This run uses the ASAP7 PDK with modified .lib files. The gates' delay, capacitance and power values were changed, so the results differ from those of the original ASAP7. The other PDK files (.lef, .gds, wire RC) are unchanged.

===== config.mk =====
export PLATFORM = asap7
export DESIGN_NAME = m6809_core_alu_seq
export DESIGN_NICKNAME = d
export VERILOG_FILES = /design/src/rtl/m6809_core_alu_seq.sv
export SDC_FILE = /design/constraint.sdc
export NUM_CORES = 1
export LEC_CHECK = 0
export ABC_AREA = 1
export CAP_MARGIN = 20
export CORE_MARGIN = 1.5
export CORE_UTILIZATION = 45
export CORNER = TC
export CTS_CLUSTER_DIAMETER = 15
export DETAILED_ROUTE_END_ITERATION = 10
export DONT_BUFFER_PORTS = 1
export GPL_TIMING_DRIVEN = 0
export PLACE_DENSITY = 0.61
export SYNTH_ARGS = -nofsm -noshare
export SYNTH_HDL_FRONTEND = slang
export SYNTH_SLANG_ARGS = --single-unit
export TC_NLDM_LIB_FILES = /design/modified/asap7sc7p5t_AO_RVT_TT_nldm_211120.lib /design/modified/asap7sc7p5t_INVBUF_RVT_TT_nldm_220122.lib /design/modified/asap7sc7p5t_OA_RVT_TT_nldm_211120.lib /design/modified/asap7sc7p5t_SIMPLE_RVT_TT_nldm_211120.lib /design/modified/asap7sc7p5t_SEQ_RVT_TT_nldm_220123.lib

===== constraint.sdc =====
# times in ps, capacitances in fF
create_clock -name clk -period 610 [get_ports clk]
set_clock_uncertainty 20 [all_clocks]
set_input_delay 91.5 -clock clk [delete_from_list [all_inputs] [get_ports clk]]
set_output_delay 91.5 -clock clk [all_outputs]
set_load 2 [all_outputs]

===== src/rtl/m6809_core_alu_seq.sv =====
// 6809 wide ALU with registered results/flags and a multi-cycle shift-add MUL.
// Single-cycle ops report done one cycle after start; MUL iterates H cycles first.
module m6809_core_alu_seq #(
    parameter int unsigned WIDTH = 16
) (
    input  logic             clk,
    input  logic             reset_b,
    input  logic             start,
    input  logic [2:0]       op,
    input  logic [WIDTH-1:0] alu_in_a,
    input  logic [WIDTH-1:0] alu_in_b,
    input  logic             c_in,
    input  logic             v_in,
    input  logic             n_in,
    input  logic             h_in,
    output logic             busy,
    output logic             done,
    output logic             wr_en,
    output logic [WIDTH-1:0] alu_out,
    output logic             c_out,
    output logic             z_out,
    output logic             n_out,
    output logic             v_out,
    output logic             h_out
);

    localparam int unsigned H  = WIDTH / 2;
    localparam int unsigned CW = $clog2(H + 1);

    localparam logic [2:0] OP_TST = 3'd0;
    localparam logic [2:0] OP_ADD = 3'd1;
    localparam logic [2:0] OP_SUB = 3'd2;
    localparam logic [2:0] OP_CMP = 3'd3;
    localparam logic [2:0] OP_SEX = 3'd4;
    localparam logic [2:0] OP_MUL = 3'd5;

    typedef enum logic [1:0] {
        S_IDLE = 2'd0,
        S_MUL  = 2'd1,
        S_DONE = 2'd2
    } state_t;

    state_t state, state_nx;

    logic             accept_c;
    logic             finish_c;
    logic             mul_step_c;

    logic [H-1:0]     mcand_q;
    logic [H-1:0]     mplr_q;
    logic [WIDTH-1:0] acc_q;
    logic [CW-1:0]    count_q;
    logic             n_lat_q;
    logic             v_lat_q;
    logic             h_lat_q;

    logic [H-1:0]     addend_c;
    logic [H:0]       mul_sum_c;
    logic [WIDTH-1:0] acc_nx_c;

    logic [WIDTH:0]   add_c;
    logic [WIDTH:0]   sub_c;
    logic [WIDTH-1:0] sex_c;

    logic [WIDTH-1:0] res_c;
    logic             res_cf_c;
    logic             res_vf_c;
    logic             res_nf_c;
    logic             res_hf_c;
    logic             res_wr_c;

    // State register
    always_ff @(posedge clk or negedge reset_b) begin
        if (!reset_b) begin
            state <= S_IDLE;
        end else begin
            state <= state_nx;
        end
    end

    // Next-state and control strobes
    always_comb begin
        state_nx   = state;
        accept_c   = 1'b0;
        finish_c   = 1'b0;
        mul_step_c = 1'b0;
        unique case (state)
            S_IDLE: begin
                if (start) begin
                    accept_c = 1'b1;
                    if (op == OP_MUL) begin
                        state_nx = S_MUL;
                    end else begin
                        state_nx = S_DONE;
                        finish_c = 1'b1;
                    end
                end
            end
            S_MUL: begin
                mul_step_c = 1'b1;
                if (count_q == CW'(1)) begin
                    state_nx = S_DONE;
                    finish_c = 1'b1;
                end
            end
            S_DONE: begin
                state_nx = S_IDLE;
            end
            default: begin
                state_nx = S_IDLE;
            end
        endcase
    end

    // One shift-add step: add multiplicand into the upper half, then shift right with carry
    always_comb begin
        addend_c  = mplr_q[0] ? mcand_q : '0;
        mul_sum_c = {1'b0, acc_q[WIDTH-1:H]} + {1'b0, addend_c};
        acc_nx_c  = {mul_sum_c, acc_q[H-1:1]};
    end

    // Single-cycle arithmetic on the live operands
    always_comb begin
        add_c = {1'b0, alu_in_a} + {1'b0, alu_in_b};
        sub_c = {1'b0, alu_in_a} - {1'b0, alu_in_b};
        sex_c = {{H{alu_in_a[H-1]}}, alu_in_a[H-1:0]};
    end

    // Result and flag selection for whichever operation is finishing
    always_comb begin
        res_c    = alu_in_a;
        res_cf_c = c_in;
        res_vf_c = 1'b0;
        res_nf_c = alu_in_a[WIDTH-1];
        res_hf_c = h_in;
        res_wr_c = 1'b1;
        if (state == S_MUL) begin
            res_c    = acc_nx_c;
            res_cf_c = acc_nx_c[H-1];
            res_vf_c = v_lat_q;
            res_nf_c = n_lat_q;
            res_hf_c = h_lat_q;
        end else begin
            unique case (op)
                OP_ADD: begin
                    res_c    = add_c[WIDTH-1:0];
                    res_cf_c = add_c[WIDTH];
                    res_vf_c = (alu_in_a[WIDTH-1] == alu_in_b[WIDTH-1]) &&
                               (add_c[WIDTH-1] != alu_in_a[WIDTH-1]);
                    res_nf_c = add_c[WIDTH-1];
                end
                OP_SUB, OP_CMP: begin
                    res_c    = sub_c[WIDTH-1:0];
                    res_cf_c = sub_c[WIDTH];
                    res_vf_c = (alu_in_a[WIDTH-1] != alu_in_b[WIDTH-1]) &&
                               (sub_c[WIDTH-1] != alu_in_a[WIDTH-1]);
                    res_nf_c = sub_c[WIDTH-1];
                    res_wr_c = (op != OP_CMP);
                end
                OP_SEX: begin
                    res_c    = sex_c;
                    res_vf_c = v_in;
                    res_nf_c = sex_c[WIDTH-1];
                end
                default: begin
                    // TST and the reserved encodings
                    res_c    = alu_in_a;
                    res_nf_c = alu_in_a[WIDTH-1];
                end
            endcase
        end
    end

    // Datapath: MUL operands/iteration, handshake flags, registered results
    always_ff @(posedge clk or negedge reset_b) begin
        if (!reset_b) begin
            busy    <= 1'b0;
            done    <= 1'b0;
            wr_en   <= 1'b0;
            alu_out <= '0;
            c_out   <= 1'b0;
            z_out   <= 1'b0;
            n_out   <= 1'b0;
            v_out   <= 1'b0;
            h_out   <= 1'b0;
            mcand_q <= '0;
            mplr_q  <= '0;
            acc_q   <= '0;
            count_q <= '0;
            n_lat_q <= 1'b0;
            v_lat_q <= 1'b0;
            h_lat_q <= 1'b0;
        end else begin
            busy <= (state_nx == S_MUL);
            done <= (state_nx == S_DONE);
            if (accept_c && (op == OP_MUL)) begin
                mcand_q <= alu_in_a[H-1:0];
                mplr_q  <= alu_in_b[H-1:0];
                acc_q   <= '0;
                count_q <= CW'(H);
                n_lat_q <= n_in;
                v_lat_q <= v_in;
                h_lat_q <= h_in;
            end
            if (mul_step_c) begin
                acc_q   <= acc_nx_c;
                mplr_q  <= mplr_q >> 1;
                count_q <= count_q - CW'(1);
            end
            if (finish_c) begin
                alu_out <= res_c;
                c_out   <= res_cf_c;
                z_out   <= ~|res_c;
                n_out   <= res_nf_c;
                v_out   <= res_vf_c;
                h_out   <= res_hf_c;
                wr_en   <= res_wr_c;
            end
        end
    end

`ifndef SYNTHESIS
    logic pending_q;

    // Tracks an accepted request that has not yet reported done
    always_ff @(posedge clk or negedge reset_b) begin
        if (!reset_b) begin
            pending_q <= 1'b0;
        end else if (accept_c) begin
            pending_q <= 1'b1;
        end else if (state == S_DONE) begin
            pending_q <= 1'b0;
        end
    end

    a_busy_in_mul: assert property (@(posedge clk) disable iff (!reset_b) busy |-> (state == S_MUL));
    a_done_single: assert property (@(posedge clk) disable iff (!reset_b) done |=> !done);
    a_done_start:  assert property (@(posedge clk) disable iff (!reset_b) done |-> pending_q);
`endif

endmodule


===== asap7_excerpts/config.mk =====
# Some lines of asap7/config.mk
# The design's config.mk overrides what is set with ?=.
export DONT_USE_CELLS          = *x1p*_ASAP7* *xp*_ASAP7*
export DONT_USE_CELLS          += SDF* ICG*
export IO_PLACER_H             ?= M4
export IO_PLACER_V             ?= M5
export PLACE_DENSITY ?= 0.60
export MIN_ROUTING_LAYER       ?= M2
export MIN_CLK_ROUTING_LAYER   ?= M4
export MAX_ROUTING_LAYER       ?= M7

===== asap7_excerpts/tech.lef =====
# Some lines of asap7/lef/asap7_tech_1x_201209.lef
LAYER M2
  TYPE ROUTING ;
  DIRECTION HORIZONTAL ;
  WIDTH 0.018 ;
  PITCH 0.045 0.036 ;
END M2
LAYER M3
  TYPE ROUTING ;
  DIRECTION VERTICAL ;
  PITCH 0.036 ;
  WIDTH 0.018 ;
END M3
LAYER M4
  TYPE ROUTING ;
  DIRECTION HORIZONTAL ;
  PITCH 0.048 ;
  WIDTH 0.024 ;
END M4
LAYER M5
  TYPE ROUTING ;
  DIRECTION VERTICAL ;
  PITCH 0.048 ;
  WIDTH 0.024 ;
END M5
LAYER M6
  TYPE ROUTING ;
  DIRECTION HORIZONTAL ;
  PITCH 0.064 ;
  WIDTH 0.032 ;
END M6
LAYER M7
  TYPE ROUTING ;
  DIRECTION VERTICAL ;
  PITCH 0.064 ;
  WIDTH 0.032 ;
  TYPE ROUTING ;
  DIRECTION VERTICAL ;
END M7
# Some lines of asap7/lef/asap7sc7p5t_28_R_1x_220121a.lef
SITE asap7sc7p5t
  CLASS CORE ;
  SIZE 0.054 BY 0.270 ;
END asap7sc7p5t

===== asap7_excerpts/setRC.tcl =====
# Some lines of asap7/setRC.tcl
# Resistance in kohm and capacitance in fF, per um of wire. Final timing uses extracted values instead.
set_layer_rc -layer M2 -resistance 4.62311E-02 -capacitance 1.84542E-01
set_layer_rc -layer M3 -resistance 3.63251E-02 -capacitance 1.53955E-01
set_layer_rc -layer M4 -resistance 2.03083E-02 -capacitance 1.89434E-01
set_layer_rc -layer M5 -resistance 1.93005E-02 -capacitance 1.71593E-01
set_layer_rc -layer M6 -resistance 1.18619E-02 -capacitance 1.76146E-01
set_layer_rc -layer M7 -resistance 1.25311E-02 -capacitance 1.47030E-01
set_wire_rc -signal -resistance 3.23151E-02 -capacitance 1.73323E-01
set_wire_rc -clock -resistance 5.13971E-02 -capacitance 1.44549E-01

===== asap7_excerpts/modified/cells.lib =====
/* modified .lib: these are not the original PDK's values */
/* Excerpt of the modified library that the flow read. Cells: for some kinds of gate, the type with
   the most instances after synthesis of run 1. It also covers part of the worst setup path after
   layout of run 1. Delay tables are given for some arcs of that path, cut to the rows and columns
   near its slews and loads. Of an arc's conditions, only those that set its delay on the path are
   kept. The other tables are samples, cut to their first index points. All files have the units and
   conditions of the first. Other cells, attributes and tables are omitted. */
/* /design/modified/asap7sc7p5t_AO_RVT_TT_nldm_211120.lib (modified) */
library (asap7sc7p5t_AO_RVT_TT_nldm_211120) {
  delay_model : table_lookup;
  capacitive_load_unit (1,ff);
  leakage_power_unit : "1pW";
  time_unit : "1ps";
  voltage_unit : "1V";
  input_threshold_pct_fall : 50;
  input_threshold_pct_rise : 50;
  nom_voltage : 0.7;
  output_threshold_pct_fall : 50;
  output_threshold_pct_rise : 50;
  slew_lower_threshold_pct_fall : 10;
  slew_lower_threshold_pct_rise : 10;
  slew_upper_threshold_pct_fall : 90;
  slew_upper_threshold_pct_rise : 90;
  lu_table_template (delay_template_7x7_x1) {
    variable_1 : input_net_transition;
    variable_2 : total_output_net_capacitance;
  }
  power_lut_template (power_template_7x7_x1) {
    variable_1 : input_transition_time;
    variable_2 : total_output_net_capacitance;
  }
  cell (AOI21x1_ASAP7_75t_R) {
    area : 0.11664;
    leakage_power () {
      value : 285.658;
    }
    pin (Y) {
      direction : output;
      function : "(!A1 * !B) + (!A2 * !B)";
      timing () {
        related_pin : "A2";
        timing_sense : negative_unate;
        timing_type : combinational;
        cell_rise (delay_template_7x7_x1) {
          index_1 ("20, 40, 80");
          index_2 ("0.36, 0.72");
          values ( \
            "14.2148, 16.0926", \
            "17.8687, 20.1511", \
            "22.8507, 25.9033" \
          );
        }
      }
      internal_power () {
        related_pin : "B";
        when : "(!A1 * !A2)";
        rise_power (power_template_7x7_x1) {
          index_1 ("5, 10, 20");
          index_2 ("0.36, 0.72, 1.44");
          values ( \
            "0.187706, 0.190627, 0.194191", \
            "0.183455, 0.187088, 0.190374", \
            "0.183261, 0.183216, 0.184356" \
          );
        }
      }
    }
    pin (A1) {
      direction : input;
      capacitance : 1.04577;
      rise_capacitance : 1.0329;
      fall_capacitance : 1.04577;
    }
    pin (A2) {
      direction : input;
      capacitance : 0.905492;
      rise_capacitance : 0.905492;
      fall_capacitance : 0.904717;
    }
    pin (B) {
      direction : input;
      capacitance : 1.06631;
      rise_capacitance : 1.06631;
      fall_capacitance : 1.06446;
    }
  }
}
/* /design/modified/asap7sc7p5t_INVBUF_RVT_TT_nldm_220122.lib (modified) */
library (asap7sc7p5t_INVBUF_RVT_TT_nldm_211120) {
  lu_table_template (delay_template_7x7_x1) {
    variable_1 : input_net_transition;
    variable_2 : total_output_net_capacitance;
  }
  power_lut_template (power_template_7x7_x1) {
    variable_1 : input_transition_time;
    variable_2 : total_output_net_capacitance;
  }
  cell (BUFx2_ASAP7_75t_R) {
    area : 0.0729;
    leakage_power () {
      value : 343.794;
    }
    pin (Y) {
      direction : output;
      function : "A";
      timing () {
        related_pin : "A";
        timing_sense : positive_unate;
        timing_type : combinational;
        cell_rise (delay_template_7x7_x1) {
          index_1 ("40, 80");
          index_2 ("5.76, 11.52, 23.04");
          values ( \
            "44.9187, 58.899, 86.5092", \
            "53.9841, 68.0396, 95.715" \
          );
        }
      }
    }
    pin (A) {
      direction : input;
      capacitance : 0.726619;
      rise_capacitance : 0.726619;
      fall_capacitance : 0.726553;
    }
  }
  cell (INVx1_ASAP7_75t_R) {
    area : 0.04374;
    leakage_power () {
      value : 111.526;
    }
    pin (Y) {
      direction : output;
      function : "!A";
      timing () {
        related_pin : "A";
        timing_sense : negative_unate;
        timing_type : combinational;
        cell_rise (delay_template_7x7_x1) {
          index_1 ("5, 10, 20");
          index_2 ("0.72, 1.44, 2.88");
          values ( \
            "6.14736, 8.75871, 13.8622", \
            "7.74243, 10.3382, 15.4085", \
            "10.3179, 13.5891, 18.8365" \
          );
        }
      }
      internal_power () {
        related_pin : "A";
        rise_power (power_template_7x7_x1) {
          index_1 ("5, 10");
          index_2 ("0.72, 1.44");
          values ( \
            "0.145891, 0.149708", \
            "0.139484, 0.143086" \
          );
        }
      }
    }
    pin (A) {
      direction : input;
      capacitance : 0.669522;
      rise_capacitance : 0.669522;
      fall_capacitance : 0.669219;
    }
  }
}
/* /design/modified/asap7sc7p5t_OA_RVT_TT_nldm_211120.lib (modified) */
library (asap7sc7p5t_OA_RVT_TT_nldm_211120) {
  lu_table_template (delay_template_7x7_x1) {
    variable_1 : input_net_transition;
    variable_2 : total_output_net_capacitance;
  }
  cell (OA21x2_ASAP7_75t_R) {
    area : 0.10206;
    leakage_power () {
      value : 279.181;
    }
    pin (Y) {
      direction : output;
      function : "(A1 * B) + (A2 * B)";
      timing () {
        related_pin : "A1";
        timing_sense : positive_unate;
        timing_type : combinational;
        cell_rise (delay_template_7x7_x1) {
          index_1 ("5, 10");
          index_2 ("1.44, 2.88");
          values ( \
            "31.1317, 36.5748", \
            "33.3764, 38.8158" \
          );
        }
      }
    }
    pin (A1) {
      direction : input;
      capacitance : 0.682261;
      rise_capacitance : 0.672988;
      fall_capacitance : 0.682261;
    }
    pin (A2) {
      direction : input;
      capacitance : 0.719416;
      rise_capacitance : 0.718227;
      fall_capacitance : 0.719416;
    }
    pin (B) {
      direction : input;
      capacitance : 0.704364;
      rise_capacitance : 0.704364;
      fall_capacitance : 0.695087;
    }
  }
}
/* /design/modified/asap7sc7p5t_SIMPLE_RVT_TT_nldm_211120.lib (modified) */
library (asap7sc7p5t_SIMPLE_RVT_TT_nldm_211120) {
  lu_table_template (delay_template_7x7_x1) {
    variable_1 : input_net_transition;
    variable_2 : total_output_net_capacitance;
  }
  cell (AND3x1_ASAP7_75t_R) {
    area : 0.08748;
    leakage_power () {
      value : 189.429;
    }
    pin (Y) {
      direction : output;
      function : "(A * B * C)";
      timing () {
        related_pin : "A";
        timing_sense : positive_unate;
        timing_type : combinational;
        cell_rise (delay_template_7x7_x1) {
          index_1 ("10, 20");
          index_2 ("0.72, 1.44");
          values ( \
            "24.5909, 28.6504", \
            "27.629, 31.5718" \
          );
        }
      }
    }
    pin (A) {
      direction : input;
      capacitance : 0.589755;
      rise_capacitance : 0.589102;
      fall_capacitance : 0.589755;
    }
    pin (B) {
      direction : input;
      capacitance : 0.553015;
      rise_capacitance : 0.553015;
      fall_capacitance : 0.541101;
    }
    pin (C) {
      direction : input;
      capacitance : 0.55229;
      rise_capacitance : 0.55229;
      fall_capacitance : 0.539277;
    }
  }
  cell (FAx1_ASAP7_75t_R) {
    area : 0.20412;
    pin (CON) {
      direction : output;
      function : "(!A * !B) + (!A * !CI) + (!B * !CI)";
      timing () {
        related_pin : "B";
        timing_sense : negative_unate;
        timing_type : combinational;
        when : "(!A * CI)";
        cell_rise (delay_template_7x7_x1) {
          index_1 ("10, 20, 40, 80, 160");
          index_2 ("0.72, 1.44, 2.88, 5.76");
          values ( \
            "19.1681, 24.242, 34.178, 53.7334", \
            "21.8989, 27.0206, 36.9625, 56.6166", \
            "27.3153, 32.5283, 42.4716, 62.1719", \
            "35.5546, 42.4437, 54.0876, 73.945", \
            "46.9238, 55.8568, 71.373, 96.0619" \
          );
        }
      }
    }
    pin (SN) {
      direction : output;
      function : "(A * B * !CI) + (A * !B * CI) + (!A * B * CI) + (!A * !B * !CI)";
    }
    pin (A) {
      direction : input;
      capacitance : 2.0462;
      rise_capacitance : 2.04208;
      fall_capacitance : 2.0462;
    }
    pin (B) {
      direction : input;
      capacitance : 2.23632;
      rise_capacitance : 2.23536;
      fall_capacitance : 2.23632;
    }
    pin (CI) {
      direction : input;
      capacitance : 1.6738;
      rise_capacitance : 1.67138;
      fall_capacitance : 1.6738;
    }
  }
  cell (MAJx2_ASAP7_75t_R) {
    area : 0.13122;
    leakage_power () {
      value : 267.432;
    }
    pin (Y) {
      direction : output;
      function : "(A * B) + (A * C) + (B * C)";
    }
    pin (A) {
      direction : input;
      capacitance : 0.669332;
      rise_capacitance : 0.668924;
      fall_capacitance : 0.669332;
    }
    pin (B) {
      direction : input;
      capacitance : 1.26304;
      rise_capacitance : 1.25302;
      fall_capacitance : 1.26304;
    }
    pin (C) {
      direction : input;
      capacitance : 1.07409;
      rise_capacitance : 1.07409;
      fall_capacitance : 1.07316;
    }
  }
  cell (NAND2x1_ASAP7_75t_R) {
    area : 0.08748;
    leakage_power () {
      value : 178.822;
    }
    pin (Y) {
      direction : output;
      function : "(!A) + (!B)";
      timing () {
        related_pin : "A";
        timing_sense : negative_unate;
        timing_type : combinational;
        cell_fall (delay_template_7x7_x1) {
          index_1 ("20, 40");
          index_2 ("1.44, 2.88");
          values ( \
            "14.0608, 18.8188", \
            "17.4507, 23.0126" \
          );
        }
      }
    }
    pin (A) {
      direction : input;
      capacitance : 1.36645;
      rise_capacitance : 1.36645;
      fall_capacitance : 1.31648;
    }
    pin (B) {
      direction : input;
      capacitance : 1.36666;
      rise_capacitance : 1.3646;
      fall_capacitance : 1.36666;
    }
  }
  cell (NOR2x1_ASAP7_75t_R) {
    area : 0.08748;
    leakage_power () {
      value : 176.435;
    }
    pin (Y) {
      direction : output;
      function : "(!A * !B)";
      timing () {
        related_pin : "A";
        timing_sense : negative_unate;
        timing_type : combinational;
        cell_rise (delay_template_7x7_x1) {
          index_1 ("10, 20");
          index_2 ("0.72, 1.44, 2.88");
          values ( \
            "13.4621, 16.9919, 23.9271", \
            "16.4421, 20.3699, 27.3423" \
          );
        }
      }
    }
    pin (A) {
      direction : input;
      capacitance : 1.00136;
      rise_capacitance : 0.963743;
      fall_capacitance : 1.00136;
    }
    pin (B) {
      direction : input;
      capacitance : 1.01718;
      rise_capacitance : 1.01718;
      fall_capacitance : 1.01471;
    }
  }
  cell (OR2x2_ASAP7_75t_R) {
    area : 0.08748;
    leakage_power () {
      value : 282.35;
    }
    pin (Y) {
      direction : output;
      function : "(A) + (B)";
    }
    pin (A) {
      direction : input;
      capacitance : 0.516851;
      rise_capacitance : 0.505367;
      fall_capacitance : 0.516851;
    }
    pin (B) {
      direction : input;
      capacitance : 0.531179;
      rise_capacitance : 0.531179;
      fall_capacitance : 0.52995;
    }
  }
  cell (OR3x1_ASAP7_75t_R) {
    area : 0.08748;
    pin (Y) {
      direction : output;
      function : "(A) + (B) + (C)";
      timing () {
        related_pin : "B";
        timing_sense : positive_unate;
        timing_type : combinational;
        cell_rise (delay_template_7x7_x1) {
          index_1 ("20, 40, 80");
          index_2 ("1.44, 2.88, 5.76");
          values ( \
            "17.9996, 22.8591, 32.3815", \
            "21.4709, 26.375, 35.9254", \
            "26.0984, 30.9876, 40.5081" \
          );
        }
      }
    }
    pin (A) {
      direction : input;
      capacitance : 0.603339;
      rise_capacitance : 0.603339;
      fall_capacitance : 0.6012;
    }
    pin (B) {
      direction : input;
      capacitance : 0.564123;
      rise_capacitance : 0.552578;
      fall_capacitance : 0.564123;
    }
    pin (C) {
      direction : input;
      capacitance : 0.564415;
      rise_capacitance : 0.551792;
      fall_capacitance : 0.564415;
    }
  }
  cell (TIEHIx1_ASAP7_75t_R) {
    area : 0.04374;
    leakage_power () {
      value : 1.40293;
    }
    pin (H) {
      direction : output;
      function : "1";
    }
  }
  cell (XOR2x2_ASAP7_75t_R) {
    area : 0.16038;
    leakage_power () {
      value : 272.796;
    }
    pin (Y) {
      direction : output;
      function : "(A * !B) + (!A * B)";
      timing () {
        related_pin : "A";
        timing_sense : positive_unate;
        timing_type : combinational;
        when : "!B";
        cell_rise (delay_template_7x7_x1) {
          index_1 ("5, 10");
          index_2 ("1.44, 2.88, 5.76");
          values ( \
            "22.1734, 25.9339, 32.3788", \
            "23.3346, 27.0925, 33.5373" \
          );
        }
      }
    }
    pin (A) {
      direction : input;
      capacitance : 1.08659;
      rise_capacitance : 0.990193;
      fall_capacitance : 1.08659;
    }
    pin (B) {
      direction : input;
      capacitance : 1.147;
      rise_capacitance : 1.147;
      fall_capacitance : 1.13792;
    }
  }
}
/* /design/modified/asap7sc7p5t_SEQ_RVT_TT_nldm_220123.lib (modified) */
library (asap7sc7p5t_SEQ_RVT_TT_nldm_220123) {
  lu_table_template (delay_template_7x7) {
    variable_1 : input_net_transition;
    variable_2 : total_output_net_capacitance;
  }
  power_lut_template (passive_power_template_7x1) {
    variable_1 : input_transition_time;
  }
  cell (DFFASRHQNx1_ASAP7_75t_R) {
    area : 0.37908;
    leakage_power () {
      value : 614.622;
    }
    pin (QN) {
      direction : output;
      function : "IQN";
      timing () {
        related_pin : "CLK";
        timing_sense : non_unate;
        timing_type : rising_edge;
        cell_rise (delay_template_7x7) {
          index_1 ("20, 40");
          index_2 ("2.88, 5.76");
          values ( \
            "84.8136, 101.878", \
            "91.5583, 108.628" \
          );
        }
      }
    }
    pin (CLK) {
      direction : input;
      capacitance : 0.578624;
      rise_capacitance : 0.578624;
      fall_capacitance : 0.57637;
      internal_power () {
        when : "(!D * !RESETN * !SETN * !QN)";
        rise_power (passive_power_template_7x1) {
          index_1 ("5, 10");
          values ( \
            "0.250993, 0.248262" \
          );
        }
      }
    }
    pin (D) {
      direction : input;
      capacitance : 0.702099;
      rise_capacitance : 0.702099;
      fall_capacitance : 0.698444;
    }
    pin (RESETN) {
      direction : input;
      capacitance : 0.924737;
      rise_capacitance : 0.924737;
      fall_capacitance : 0.921655;
    }
    pin (SETN) {
      direction : input;
      capacitance : 1.34931;
      rise_capacitance : 1.34655;
      fall_capacitance : 1.34931;
    }
    ff (IQN,IQNN) {
      clear : "!SETN";
      clocked_on : "CLK";
      next_state : "!D";
      preset : "!RESETN";
    }
  }
}

# results with the modified .lib
=== Use of the excerpt's cells after synthesis of run 1 ===
{| class="wikitable"
|+ Instances and area
! cell !! number !! area of all instances (um^2)
|-
| INVx1 || 164 || 7.173
|-
| AOI21x1 || 112 || 13.064
|-
| NOR2x1 || 78 || 6.823
|-
| NAND2x1 || 63 || 5.511
|-
| DFFASRHQNx1 || 62 || 23.503
|-
| AND3x1 || 30 || 2.624
|-
| OR2x2 || 29 || 2.537
|-
| XOR2x2 || 24 || 3.849
|-
| OA21x2 || 23 || 2.347
|-
| OR3x1 || 22 || 1.925
|-
| BUFx2 || 18 || 1.312
|-
| MAJx2 || 12 || 1.575
|-
| FAx1 || 6 || 1.225
|-
| TIEHIx1 || 1 || 0.044
|-
| types not in the excerpt (20) || 144 || 15.980
|-
| total || 788 || 89.492
|}

=== Slew, load and delay along the final worst setup path of run 1 ===
With extracted wires. A load is pins plus wire; the timer also models wire resistance, so a delay can differ from the table's value at that load.

* Path type: reg-to-reg
* Launch clock arrival: 81.2 ps

{| class="wikitable"
|+ Arc by arc
! cell !! timing arc !! edge in and out !! wire delay to the input (ps) !! input transition (ps) !! fanout !! output load (fF) !! arc delay (ps) !! output arrival (ps)
|-
| DFFASRHQNx1 || CLK->QN || rise->rise || 0.0 || 26.6 || 5 || 4.02 || 93.7 || 174.8
|-
| BUFx2 || A->Y || rise->rise || 0.2 || 60.8 || 10 || 8.60 || 56.0 || 231.1
|-
| NOR2x1 || B->Y || rise->fall || 0.7 || 52.9 || 1 || 2.47 || 32.7 || 264.5
|-
| FAx1 || B->CON || fall->rise || 0.2 || 36.7 || 1 || 1.85 || 34.4 || 299.2
|-
| FAx1 || CI->CON || rise->fall || 0.2 || 46.5 || 2 || 3.87 || 39.7 || 339.0
|-
| FAx1 || B->CON || fall->rise || 0.7 || 56.4 || 2 || 1.40 || 36.2 || 375.9
|-
| OR3x1 || B->Y || rise->rise || 0.1 || 44.4 || 2 || 1.54 || 22.3 || 398.2
|-
| AND3x1 || A->Y || rise->rise || 0.1 || 14.5 || 1 || 1.19 || 28.5 || 426.9
|-
| NOR2x1 || B->Y || rise->fall || 0.1 || 17.8 || 2 || 2.10 || 19.9 || 446.9
|-
| AOI21x1 || A2->Y || fall->rise || 0.2 || 26.4 || 1 || 0.69 || 17.2 || 464.3
|-
| OR3x1 || A->Y || rise->rise || 0.1 || 18.2 || 2 || 3.13 || 22.4 || 486.7
|-
| NAND2x1 || A->Y || rise->fall || 0.4 || 26.6 || 2 || 1.57 || 15.6 || 502.7
|-
| OR3x1 || B->Y || fall->fall || 0.1 || 22.3 || 1 || 1.04 || 27.4 || 530.3
|-
| NOR2x1 || A->Y || fall->rise || 0.0 || 11.7 || 1 || 1.79 || 19.1 || 549.5
|-
| AO31x2 || A1->Y || rise->rise || 0.4 || 26.7 || 1 || 0.80 || 28.4 || 578.2
|}

* Arrival time: 578.3 ps
* Data required time: 652.5 ps
* Slack: 74.2 ps

# results with the modified .lib
==> results of run 1 <==
==> registers in the layout, summed over array words and instances, names as in the netlist <==
name,count
h_out,1
v_out,1
c_out,1
z_out,1
n_lat_q,1
busy,1
h_lat_q,1
v_lat_q,1
acc_q,15
done,1
mcand_q,8
mplr_q,8
wr_en,1
alu_out,16
count_q,4
n_out,1
==> kinds of logic after synthesis <==
| family | share of synthesized area |
|---|---|
| AND/OR/NAND/NOR | 0.259 |
| adder cells (fa/ha/maj) | 0.0313 |
| flip-flops | 0.263 |
| other | 0.000489 |
| AO/OA/AOI/OAI | 0.267 |
| buffers and inverters | 0.115 |
| XOR/XNOR | 0.0645 |
==> synth_stat cells, types with 2 or more instances <==
| library cell | n | share of area |
|---|---|---|
| INVx1 | 164 | 0.080 |
| AOI21x1 | 112 | 0.15 |
| NOR2x1 | 78 | 0.076 |
| NAND2x1 | 63 | 0.062 |
| DFFASRHQNx1 | 62 | 0.26 |
| AO21x1 | 49 | 0.048 |
| AND3x1 | 30 | 0.029 |
| OR2x2 | 29 | 0.028 |
| XOR2x2 | 24 | 0.043 |
| OA21x2 | 23 | 0.026 |
| OR3x1 | 22 | 0.022 |
| AND2x2 | 20 | 0.020 |
| BUFx2 | 18 | 0.015 |
| MAJx2 | 12 | 0.018 |
| XNOR2x2 | 12 | 0.022 |
| NOR2x2 | 10 | 0.016 |
| OAI21x1 | 9 | 0.012 |
| AO32x1 | 7 | 0.0091 |
| AOI22x1 | 7 | 0.011 |
| BUFx6f | 7 | 0.011 |
| FAx1 | 6 | 0.014 |
| INVx2 | 6 | 0.0039 |
| OA22x2 | 4 | 0.0065 |
| BUFx3 | 2 | 0.0020 |
| BUFx4f | 2 | 0.0026 |
| NOR3x1 | 2 | 0.0036 |
==> critical path: stages, from the launching register on <==
cell         delay (ps)
DFFASRHQNx1          94
BUFx2                56
NOR2x1               33
FAx1                 34
FAx1                 40
FAx1                 36
OR3x1                22
AND3x1               28
NOR2x1               20
AOI21x1              17
OR3x1                22
NAND2x1              16
OR3x1                27
NOR2x1               19
AO31x2               28
==> worst max-delay path by stage <==
stage / start / endpoint / depth (start not counted)
after floorplan: alu_in_a[9] / z_out / 15
after global placement: alu_in_a[9] / z_out / 15
after detailed placement: alu_in_a[9] / z_out / 15
after CTS: mplr_q[0] / z_out / 14
after global routing: mplr_q[0] / z_out / 14
final: mplr_q[0] / z_out / 14
==> routing by layer <==
layer / part of all wire / routed length [um] / GRT usage / up-vias
M1: - / - / - / 2572
M2: 0.40 / 822 / 0.198 / 3681
M3: 0.49 / 1020 / 0.172 / 350
M4: 0.084 / 174 / 0.0270 / 44
M5: 0.022 / 46 / 0.0142 / 0
M6: 0 / 0 / 0 / 0
M7: 0 / 0 / 0 / -
==> report_power, final <==
part           switching, mW  internal [mW]
Sequential            0.0350          0.175
Clock                 0.0515         0.0566
Combinational          0.201          0.129
Total                  0.288          0.361
==> area by class of cell <==
type | count | area, sq um
buffer | 29 | 2.74
timing repair buffer | 10 | 0.831
fill | 1065 | 95.1
inverter | 170 | 7.52
tie | 62 | 2.71
sequential | 62 | 23.5
tap | 102 | 2.97
clock inverter | 1 | 0.0437
clock buffer | 15 | 2.26
multi-input combinational | 526 | 55.7
==> metrics by stage <==
| step | hold slack (ps) | setup slack, ps |
|---|---|---|
| 2_1_floorplan | 45.9 | 56.5 |
| 3_3_place_gp | 48.3 | 8.92 |
| 3_5_place_dp | 47.8 | 7.06 |
| 4_1_cts | 6.95 | 75.6 |
| 5_1_grt | 3.42 | 51.9 |
| 6_report | 9.33 | 74.2 |
==> results.md, run 1 <==
- Skew-Pair Late Insertion Delay: between 80 and 90 ps
- Post-route cell area: 98.3 sq um
- Tmin final: 536 ps
- Peak supply drop: 2.23 mV
- Final Hold Fails: 0
- Synth warn: 1
- CTS Hold Bufs: 10
- Max-cap violations: 0
- Inserted Clock Buffers: 9
- DR vias/cell: 6.80
- Die Ht: 17.1 um
- H-Tree Depth: 3
- Worst-Margin Slew: ~140 ps
- Final Cycle Share: 0.878
- Core Util, Final: 0.508
- Number of core rows: 51
- Yosys cell types: 34
- Max-slew headroom at the worst pin: 0.568
- Final wirelength: 2060 um
- Mean Syn Cell Area: between 0.1 and 0.15 sq um
- Remaining antenna violation count: 0
- Yosys reg bits: between 60 and 70
- Die area: 292 sq um
- PwrDens: 6610 nW/um^2
- Fmax: 1870 MHz
- WL per Instance: 2.11 um
- Setup-failing EPs final: 0
- Drc violations: 0
- Hold Crit Class: in -> reg
- Die width: 17.1 um
- Setup Buffers After CTS: 0
- DRT Pass-1 Iters: 4
- Worst setup SP type: flip-flop
- Area Growth Syn to Fin: 9.81%
- Worst Reg-to-Reg Cells: 14
- Clock-pin slew of the registers on the worst-case setup and hold paths: 28 ps
- Worst r2r dst: z_out
- Post-synth ARST share: 1.00
- Layout cell share with drive strength beyond 1: 0.225
- Via Count: around 6600
- Fin cells: 977
- Setup crit end kind: flip-flop
- Nets@finish: 918
- PortBufs: 0
- Post-DP HPWL: 1690 um
- Global-route wire length before repair: 3220 um
- Slew Limit Fails: 0
- Lkg Pwr: 135 nW
- IO Pins: 66
- DRT iter0 DRCs: around 140
- Synthesized area: 89.5 sq um
- Critical Path Fanout Max: 10
- DP Area: 95.1 sq um
- CTS tree: done
- Setup TNS: 0 ps
- Clk root buf: BUFx4
- Status: finished clean
- Gp weighted congestion: 0.552
- Hold_sp: n_in
- Endpoint, Worst Hold: n_lat_q
- Top FF cell, synth: DFFASRHQNx1
- Diode count: 0
- Overall routing resource usage: 0.0849
- Cell total after placement: between 900 and 1000
- Hold path cells: 2
- Commonest cells after routing, fill and taps aside: INVx1 (165), AOI21x1 (112), NOR2x1 (78)
- Grt ovf: 0
- Setup CP Type: reg -> reg
- Cells after Synth: 788
- CTS Sinks: 62
- Commonest non-fill, non-tap cell in the layout: INVx1
- Sequential area share after synthesis: 0.263
- Core Area: 193 sq um
- Initial Utilization: 0.463
- CTS Buffer Depth: 2
- RSZ-0062 raised after global routing: false
- Total power: 649 uW
- Required @ worst endpoint: between 600 and 700 ps
- R2R Path Start: mplr_q[0]
- Vias in the first global route: 6119
- Largest net degree at the start of global routing: 63
- Crit path DAT: 578 ps
- Reg2reg setup slack: 74 ps
Note: power is estimated with default switching activity, not from simulation.
==> inputs of run 2 (changes only) <==
ABC_AREA = default   (was 1)
CAP_MARGIN = 0   (was 20)
CTS_BUF_LIST = BUFx8_ASAP7_75t_R   (was default)
# results with the modified .lib
==> results.md, run 2 <==
- Crit path DAT: 668 ps (+90 ps)
- Hold path cells: 1 (-1)
- Clk root buf: BUFx8
- Die width: 16.6 um (-3.0%)
- Inserted Clock Buffers: 9 (unchanged)
- Commonest cells after routing, fill and taps aside: INVx1 (71), AO21x1 (62), DFFASRHQNx1 (62), TIEHIx1 (62), NOR2x1 (47)
- Overall routing resource usage: 0.0887 (+0.00385)
- Hold Crit Class: in -> reg
- Fillcell total: 955 (-10%)
- Peak supply drop: 2.40 mV (+7.6%)
- PnR worst setup slack: -28.1 ps (-102 ps)
- PwrDens: 7140 nW/um^2 (+8.1%)
- CP max stage cell: DFFASRHQNx1
- Setup crit end kind: flip-flop
- Die area: 275 sq um (-6.0%)
- IO Pins: 66 (unchanged)
- CP max stage delay: 85 ps (-9 ps)
- Max reg flops: 16 (unchanged)
- Grt ovf: 0 (unchanged)
- Routed wl M4: 236 um (+36%)
- Top cells by area, synth: DFFASRHQNx1 (28%), AO21x1 (6.5%), XNOR2x2 (5.4%)
- Reg2reg setup slack: -28 ps (-102 ps)
- Worst Reg-to-Reg Cells: 14 (unchanged)
- DRT Pass-1 Iters: 4 (unchanged)
- WL M2: 797 um (-3.0%)
- Worst-Margin Slew: 164 ps (+25.1 ps)
- DRT iter0 DRCs: 133 (-1.5%)
- Nets@finish: 776 (-15%)
- Final wirelength: 2040 um (-0.97%)
- Endpoint, Worst Hold: mcand_q[1]
- Post-route cell area: 92.1 sq um (-6.2%)
- Post-synth ARST share: 1.00 (unchanged)
- Worst setup path startpoint: mplr_q[0]
- CP Cell Sequence: BUFx6f -> NOR3x2 -> FAx1 -> FAx1 -> INVx1 -> OA21x2 -> OA21x2 -> OA21x2 -> OA33x2 -> OAI21x1 -> XNOR2x2 -> OA21x2 -> AND5x1 -> AO31x2
- Skew-Pair Late Insertion Delay: 72 ps (-10 ps)
- Drc violations: 0 (unchanged)
- DR WL M3: 930 um (-8.9%)
- CP bufs+invs: 2 (+1)
- Sequential area share after synthesis: 0.283 (+0.0205)
- Initial Utilization: 0.463 (about the same)
- Synth warn: 1 (unchanged)
- Commonest cells in the netlist: INVx1 (71), AO21x1 (62), DFFASRHQNx1 (62)
- Mean Syn Cell Area: 0.128 sq um (+12%)
- Final Hold Fails: 0 (unchanged)
- Die Ht: 16.6 um (-3.0%)
- Final Cycle Share: 1.05 (+0.168)
- Setup TNS: -43.4 ps (-43.4 ps)
- Vias in the first global route: 5711 (-6.7%)
- CTS Buffer Depth: 2 (unchanged)
- DR vias/cell: 7.81 (+15%)
- Hold_sp: alu_in_a[1]
- Worst r2r dst: z_out
- DP Area: 89.2 sq um (-6.2%)
- Tmin final: 638 ps (+102 ps)
- Fmax: 1570 MHz (-16%)
- Cells after Synth: 650 (-18%)
- Global-route wire length before repair: 3140 um (-2.4%)
- Number of core rows: 49 (-3.9%)
- PortBufs: 0 (unchanged)
- R2R Path Start: mplr_q[0]
- Remaining antenna violation count: 0 (unchanged)
- CP dominant cell by count: OA21x2
- Delay-heaviest family, CP: compound AO/OA/AOI/OAI gates
- Max-cap violations: 0 (unchanged)
- Top-area cell type share of the netlist area: 0.283 (+0.0205)
- Clock-pin slew of the registers on the worst-case setup and hold paths: 20 ps (-8 ps)
- Area Growth Syn to Fin: 11.0%
- Diode count: 0 (unchanged)
- Critical Path Fanout Max: 4 (-6)
- CTS tree: done
- Via Count: 6486 (-2.4%)
- Lkg Pwr: 122 nW (-9.3%)
- Worst setup SP type: flip-flop
- Layout cell share with drive strength beyond 1: 0.325 (+0.100)
- CTS Sinks: 62 (unchanged)
- Area leader, netlist: DFFASRHQNx1
- Setup-failing EPs final: 2 (+2)
- Post-DP HPWL: 1640 um (-3.2%)
- WL per Instance: 2.46 um (+17%)
- Yosys cell types: 46 (+35%)
- Status: finished, violations left
- Max-slew headroom at the worst pin: 0.489 (-0.0785)
- Largest registers: alu_out: 16 flops, acc_q: 15 flops
- Commonest non-fill, non-tap cell in the layout: INVx1
- Required @ worst endpoint: 640 ps (-12 ps)
- Yosys reg bits: 62 (unchanged)
- Core Area: 179 sq um (-7.2%)
- Gp weighted congestion: 0.560 (+1.3%)
- Biggest register: alu_out
- Cell with the most instances after synthesis: INVx1
- Failing checks: setup timing
- Synthesized area: 83.0 sq um (-7.2%)
- H-Tree Depth: 3 (unchanged)
- Setup CP Type: reg -> reg
- Largest net degree at the start of global routing: 63 (unchanged)
- Top FF cell, synth: DFFASRHQNx1
- Slew Limit Fails: 0 (unchanged)
- RSZ-0062 raised after global routing: true
run 2: cells by family after synthesis:
kind of cell | synth area share
AOI/OAI and AO/OA | 0.291
xor gates and xnor gates | 0.0775
adders and majority gates | 0.0511
buffers and inverters | 0.0701
DFF | 0.283
other | 0.000527
and+or+nand+nor | 0.227
run 2: how the worst max path moves through the flow:
stage            end  cells after the start  slack, ps
2_1_floorplan  z_out                     14        -33
5_1_grt        z_out                     15        -47
3_5_place_dp   z_out                     15        -72
6_report       z_out                     14        -28
4_1_cts        z_out                     15        -26
3_3_place_gp   z_out                     17        -66
run 2: power by group:
part | internal [mW] | total [mW] | switching (mW)
Sequential | 0.176 | 0.224 | 0.0480
Combinational | 0.140 | 0.323 | 0.183
Clock | 0.0551 | 0.111 | 0.0558
Total | 0.371 | 0.658 | 0.287
run 2: metrics by stage:
step	hold WS (ps)	power, mW	instances	worst slack (ps)	util
after floorplan	45.9	0.502	711	-33.4	-
after global placement	47.0	0.540	809	-66.2	0.497
after detailed placement	47.2	0.544	809	-71.9	0.497
after CTS	1.95	0.660	827	-26.0	0.513
after global routing	0.0814	0.685	830	-46.6	0.514
final	2.67	0.658	830	-28.1	0.514
run 2: worst register-to-register path, stage by stage (launching register included):
cell	delay, ps
DFFASRHQNx1	85
BUFx6f	37
NOR3x2	23
FAx1	27
FAx1	40
INVx1	22
OA21x2	42
OA21x2	40
OA21x2	45
OA33x2	67
OAI21x1	20
XNOR2x2	35
OA21x2	39
AND5x1	47
AO31x2	27
run 2: layout make-up:
type | count | area, sq um | area share
plain buffers | 31 | 3.00 | 0.0326
clock buffers | 12 | 2.10 | 0.0228
clock inverters | 3 | 0.262 | 0.00285
inverters | 74 | 3.28 | 0.0356
multi-input cells | 482 | 53.8 | 0.584
flip-flops and latches | 62 | 23.5 | 0.255
well taps | 98 | 2.86 | 0.0310
tie cells | 62 | 2.71 | 0.0294
repair buffers | 6 | 0.583 | 0.00633
run 2: repair_timing:
action / CTS / global route
pin swaps: 1 / 1
gates cloned: 0 / 0
endpoints found under the setup margin: 4 / 2
hold buffers: 1 / 2
setup buffers: 2 / 1
endpoints found under the hold margin: 62 / 2
run 2: per-layer routing:
| layer | track usage | part of all wire | vias up |
|---|---|---|---|
| M7 | 0 | 0 | - |
| M6 | 0 | 0 | 0 |
| M5 | 0.0258 | 0.039 | 0 |
| M4 | 0.0326 | 0.12 | 60 |
| M3 | 0.165 | 0.45 | 419 |
| M2 | 0.211 | 0.39 | 3643 |
| M1 | - | - | 2364 |
==> inputs of run 3 (changes only) <==
CORE_UTILIZATION = 47   (was 45)
PLACE_DENSITY = 0.7   (was 0.61)
# results with the modified .lib
==> results.md, run 3 (same netlist as run 2, synthesis figures left out) <==
- Nets@finish: 775 (-0.13%)
- Inserted Clock Buffers: 9 (unchanged)
- Setup-failing EPs final: 2 (unchanged)
- Fmax: 1570 MHz (+0.50%)
- DR vias/cell: 7.82 (about the same)
- Via Count: 6467 (-0.29%)
- Drc violations: 0 (unchanged)
- Hold path cells: 1 (unchanged)
- Slew Limit Fails: 0 (unchanged)
- Largest net degree at the start of global routing: 63 (unchanged)
- Setup crit end kind: flip-flop
- CP max stage cell: DFFASRHQNx1
- Grt ovf: 0 (unchanged)
- Max-cap violations: 0 (unchanged)
- R2R Path Start: mplr_q[0]
- PwrDens: 7090 nW/um^2 (-0.70%)
- Skew-Pair Late Insertion Delay: 72 ps (about the same)
- Worst setup path startpoint: mplr_q[0]
- Fillcell total: 912 (-4.5%)
- IO Pins: 66 (unchanged)
- Failing checks: setup timing
- Setup CP Type: reg -> reg
- Post-route cell area: 91.8 sq um (-0.40%)
- Worst-Margin Slew: 149 ps (-14.8 ps)
- Commonest non-fill, non-tap cell in the layout: INVx1
- Final Cycle Share: 1.04 (-0.00516)
- Vias in the first global route: 5691 (-0.35%)
- Delay-heaviest family, CP: compound AO/OA/AOI/OAI gates
- PortBufs: 0 (unchanged)
- CP bufs+invs: 2 (unchanged)
- CTS Sinks: 62 (unchanged)
- Remaining antenna violation count: 0 (unchanged)
- CP dominant cell by count: OA21x2
- Diode count: 0 (unchanged)
- Hold_ws: 2.30 ps (-0.367 ps)
- Die area: 265 sq um (-3.5%)
- CTS tree: done
- DRT iter0 DRCs: 189 (+42%)
- Die Ht: 16.3 um (-1.8%)
- PnR worst setup slack: -24.9 ps (+3.15 ps)
- Hold Crit Class: in -> reg
- Overall routing resource usage: 0.0901 (+0.00137)
- Final Hold Fails: 0 (unchanged)
- Number of core rows: 48 (-2.0%)
- Die width: 16.3 um (-1.8%)
- Max reg flops: 16 (unchanged)
- Max-slew headroom at the worst pin: 0.535 (+0.0464)
- Final wirelength: 1990 um (-2.8%)
- Global-route wire length before repair: 3040 um (-3.2%)
- DP Area: 89.1 sq um (about the same)
- CP Depth: 14 (unchanged)
- Layout cell share with drive strength beyond 1: 0.323 (-0.00229)
- WL per Instance: 2.40 um (-2.5%)
- CP max stage delay: 85 ps (about the same)
- Dpl ws: -66.5 ps (+5.47 ps)
- Commonest cells after routing, fill and taps aside: INVx1 (72), AO21x1 (62), DFFASRHQNx1 (62), TIEHIx1 (62), NOR2x1 (47)
- DRT Pass-1 Iters: 4 (unchanged)
- Tmin final: 635 ps (-3.15 ps)
- Worst setup SP type: flip-flop
- Lkg Pwr: 121 nW (-0.94%)
- Required @ worst endpoint: 639 ps (about the same)
- RSZ-0062 raised after global routing: true
- Total power: 651 uW (-1.1%)
- Status: finished, violations left
- Initial Utilization: 0.484 (+0.0212)
- Peak supply drop: 1.93 mV (-19%)
- Largest registers: alu_out: 16 flops, acc_q: 15 flops
- Hold_sp: alu_in_a[2]
- Post-DP HPWL: 1590 um (-2.8%)
- Critical Path Fanout Max: 5 (+1)
- Core Util, Final: 0.535 (+0.0214)
- H-Tree Depth: 3 (unchanged)
- CTS Buffer Depth: 2 (unchanged)
- Core Area: 171 sq um (-4.4%)
- CP Cell Sequence: BUFx6f -> NOR3x2 -> FAx1 -> FAx1 -> INVx1 -> OA21x2 -> OA21x2 -> OA211x2 -> OA33x2 -> OAI21x1 -> XNOR2x2 -> OA21x2 -> AND5x1 -> AO31x2
- Biggest register: alu_out
- Area Growth Syn to Fin: 10.6%
- Clk root buf: BUFx8
- Crit path DAT: 664 ps (-4 ps)
- Gp weighted congestion: 0.571 (+2.0%)
- Clock-pin slew of the registers on the worst-case setup and hold paths: 20 ps (about the same)
- Worst Reg-to-Reg Cells: 14 (unchanged)
[run 3: cell types whose count changed in the layout (fill, tap and decap cells not counted)]
cell / before / now
BUFx2: 22 / 21
BUFx8: 13 / 11
INVx1: 71 / 72
INVx3: 1 / 2
[run 3: cell type report]
| class | count | area (sq um) | share of cell area |
|---|---|---|---|
| Multi-Input combinational cell | 482 | 53.8 | 0.587 |
| Tap cell | 96 | 2.80 | 0.0305 |
| Inverter | 74 | 3.28 | 0.0357 |
| Clock buffer | 10 | 1.75 | 0.0191 |
| Timing Repair Buffer | 5 | 0.510 | 0.00556 |
| Tie cell | 62 | 2.71 | 0.0295 |
| Clock inverter | 5 | 0.379 | 0.00413 |
| Buffer | 31 | 3.00 | 0.0327 |
| Sequential cell | 62 | 23.5 | 0.256 |
[run 3: final timing paths]
kind	to	slack, ps
worst min-delay path	mcand_q[2]	2
worst max-delay path	z_out	-25
worst max register to register	z_out	-25
max in group asynchronous	acc_q[9]	512
worst min register to register	alu_out[0]	51
min in group asynchronous	alu_out[12]	5
[run 3: what timing repair did]
item                                    in CTS  in global routing
endpoints found under the setup margin       4                  2
setup buffers                                2                  1
hold buffers                                 1                  1
endpoints found under the hold margin       62                  1
pin swaps                                    1                  4
[run 3: metrics by stage]
step,setup TNS (ps),cells
6_report,-37.5,827
2_1_floorplan,-59.6,711
3_3_place_gp,-190,807
3_5_place_dp,-209,807
4_1_cts,-37.2,825
5_1_grt,-74.2,827
[run 3: per-layer routing]
layer	up-vias	wire, um	track usage
M7	-	0	0
M6	0	0	0
M5	0	86	0.0281
M4	46	271	0.0381
M3	450	925	0.174
M2	3611	703	0.201
M1	2360	-	-
[run 3: where the power goes]
part           switching [mW]  internal [mW]  leakage (nW)  total, mW
Sequential             0.0481          0.176          22.3      0.224
Clock                  0.0563         0.0477          6.91      0.104
Combinational           0.183          0.140          92.0      0.322
Total                   0.287          0.363           121      0.651
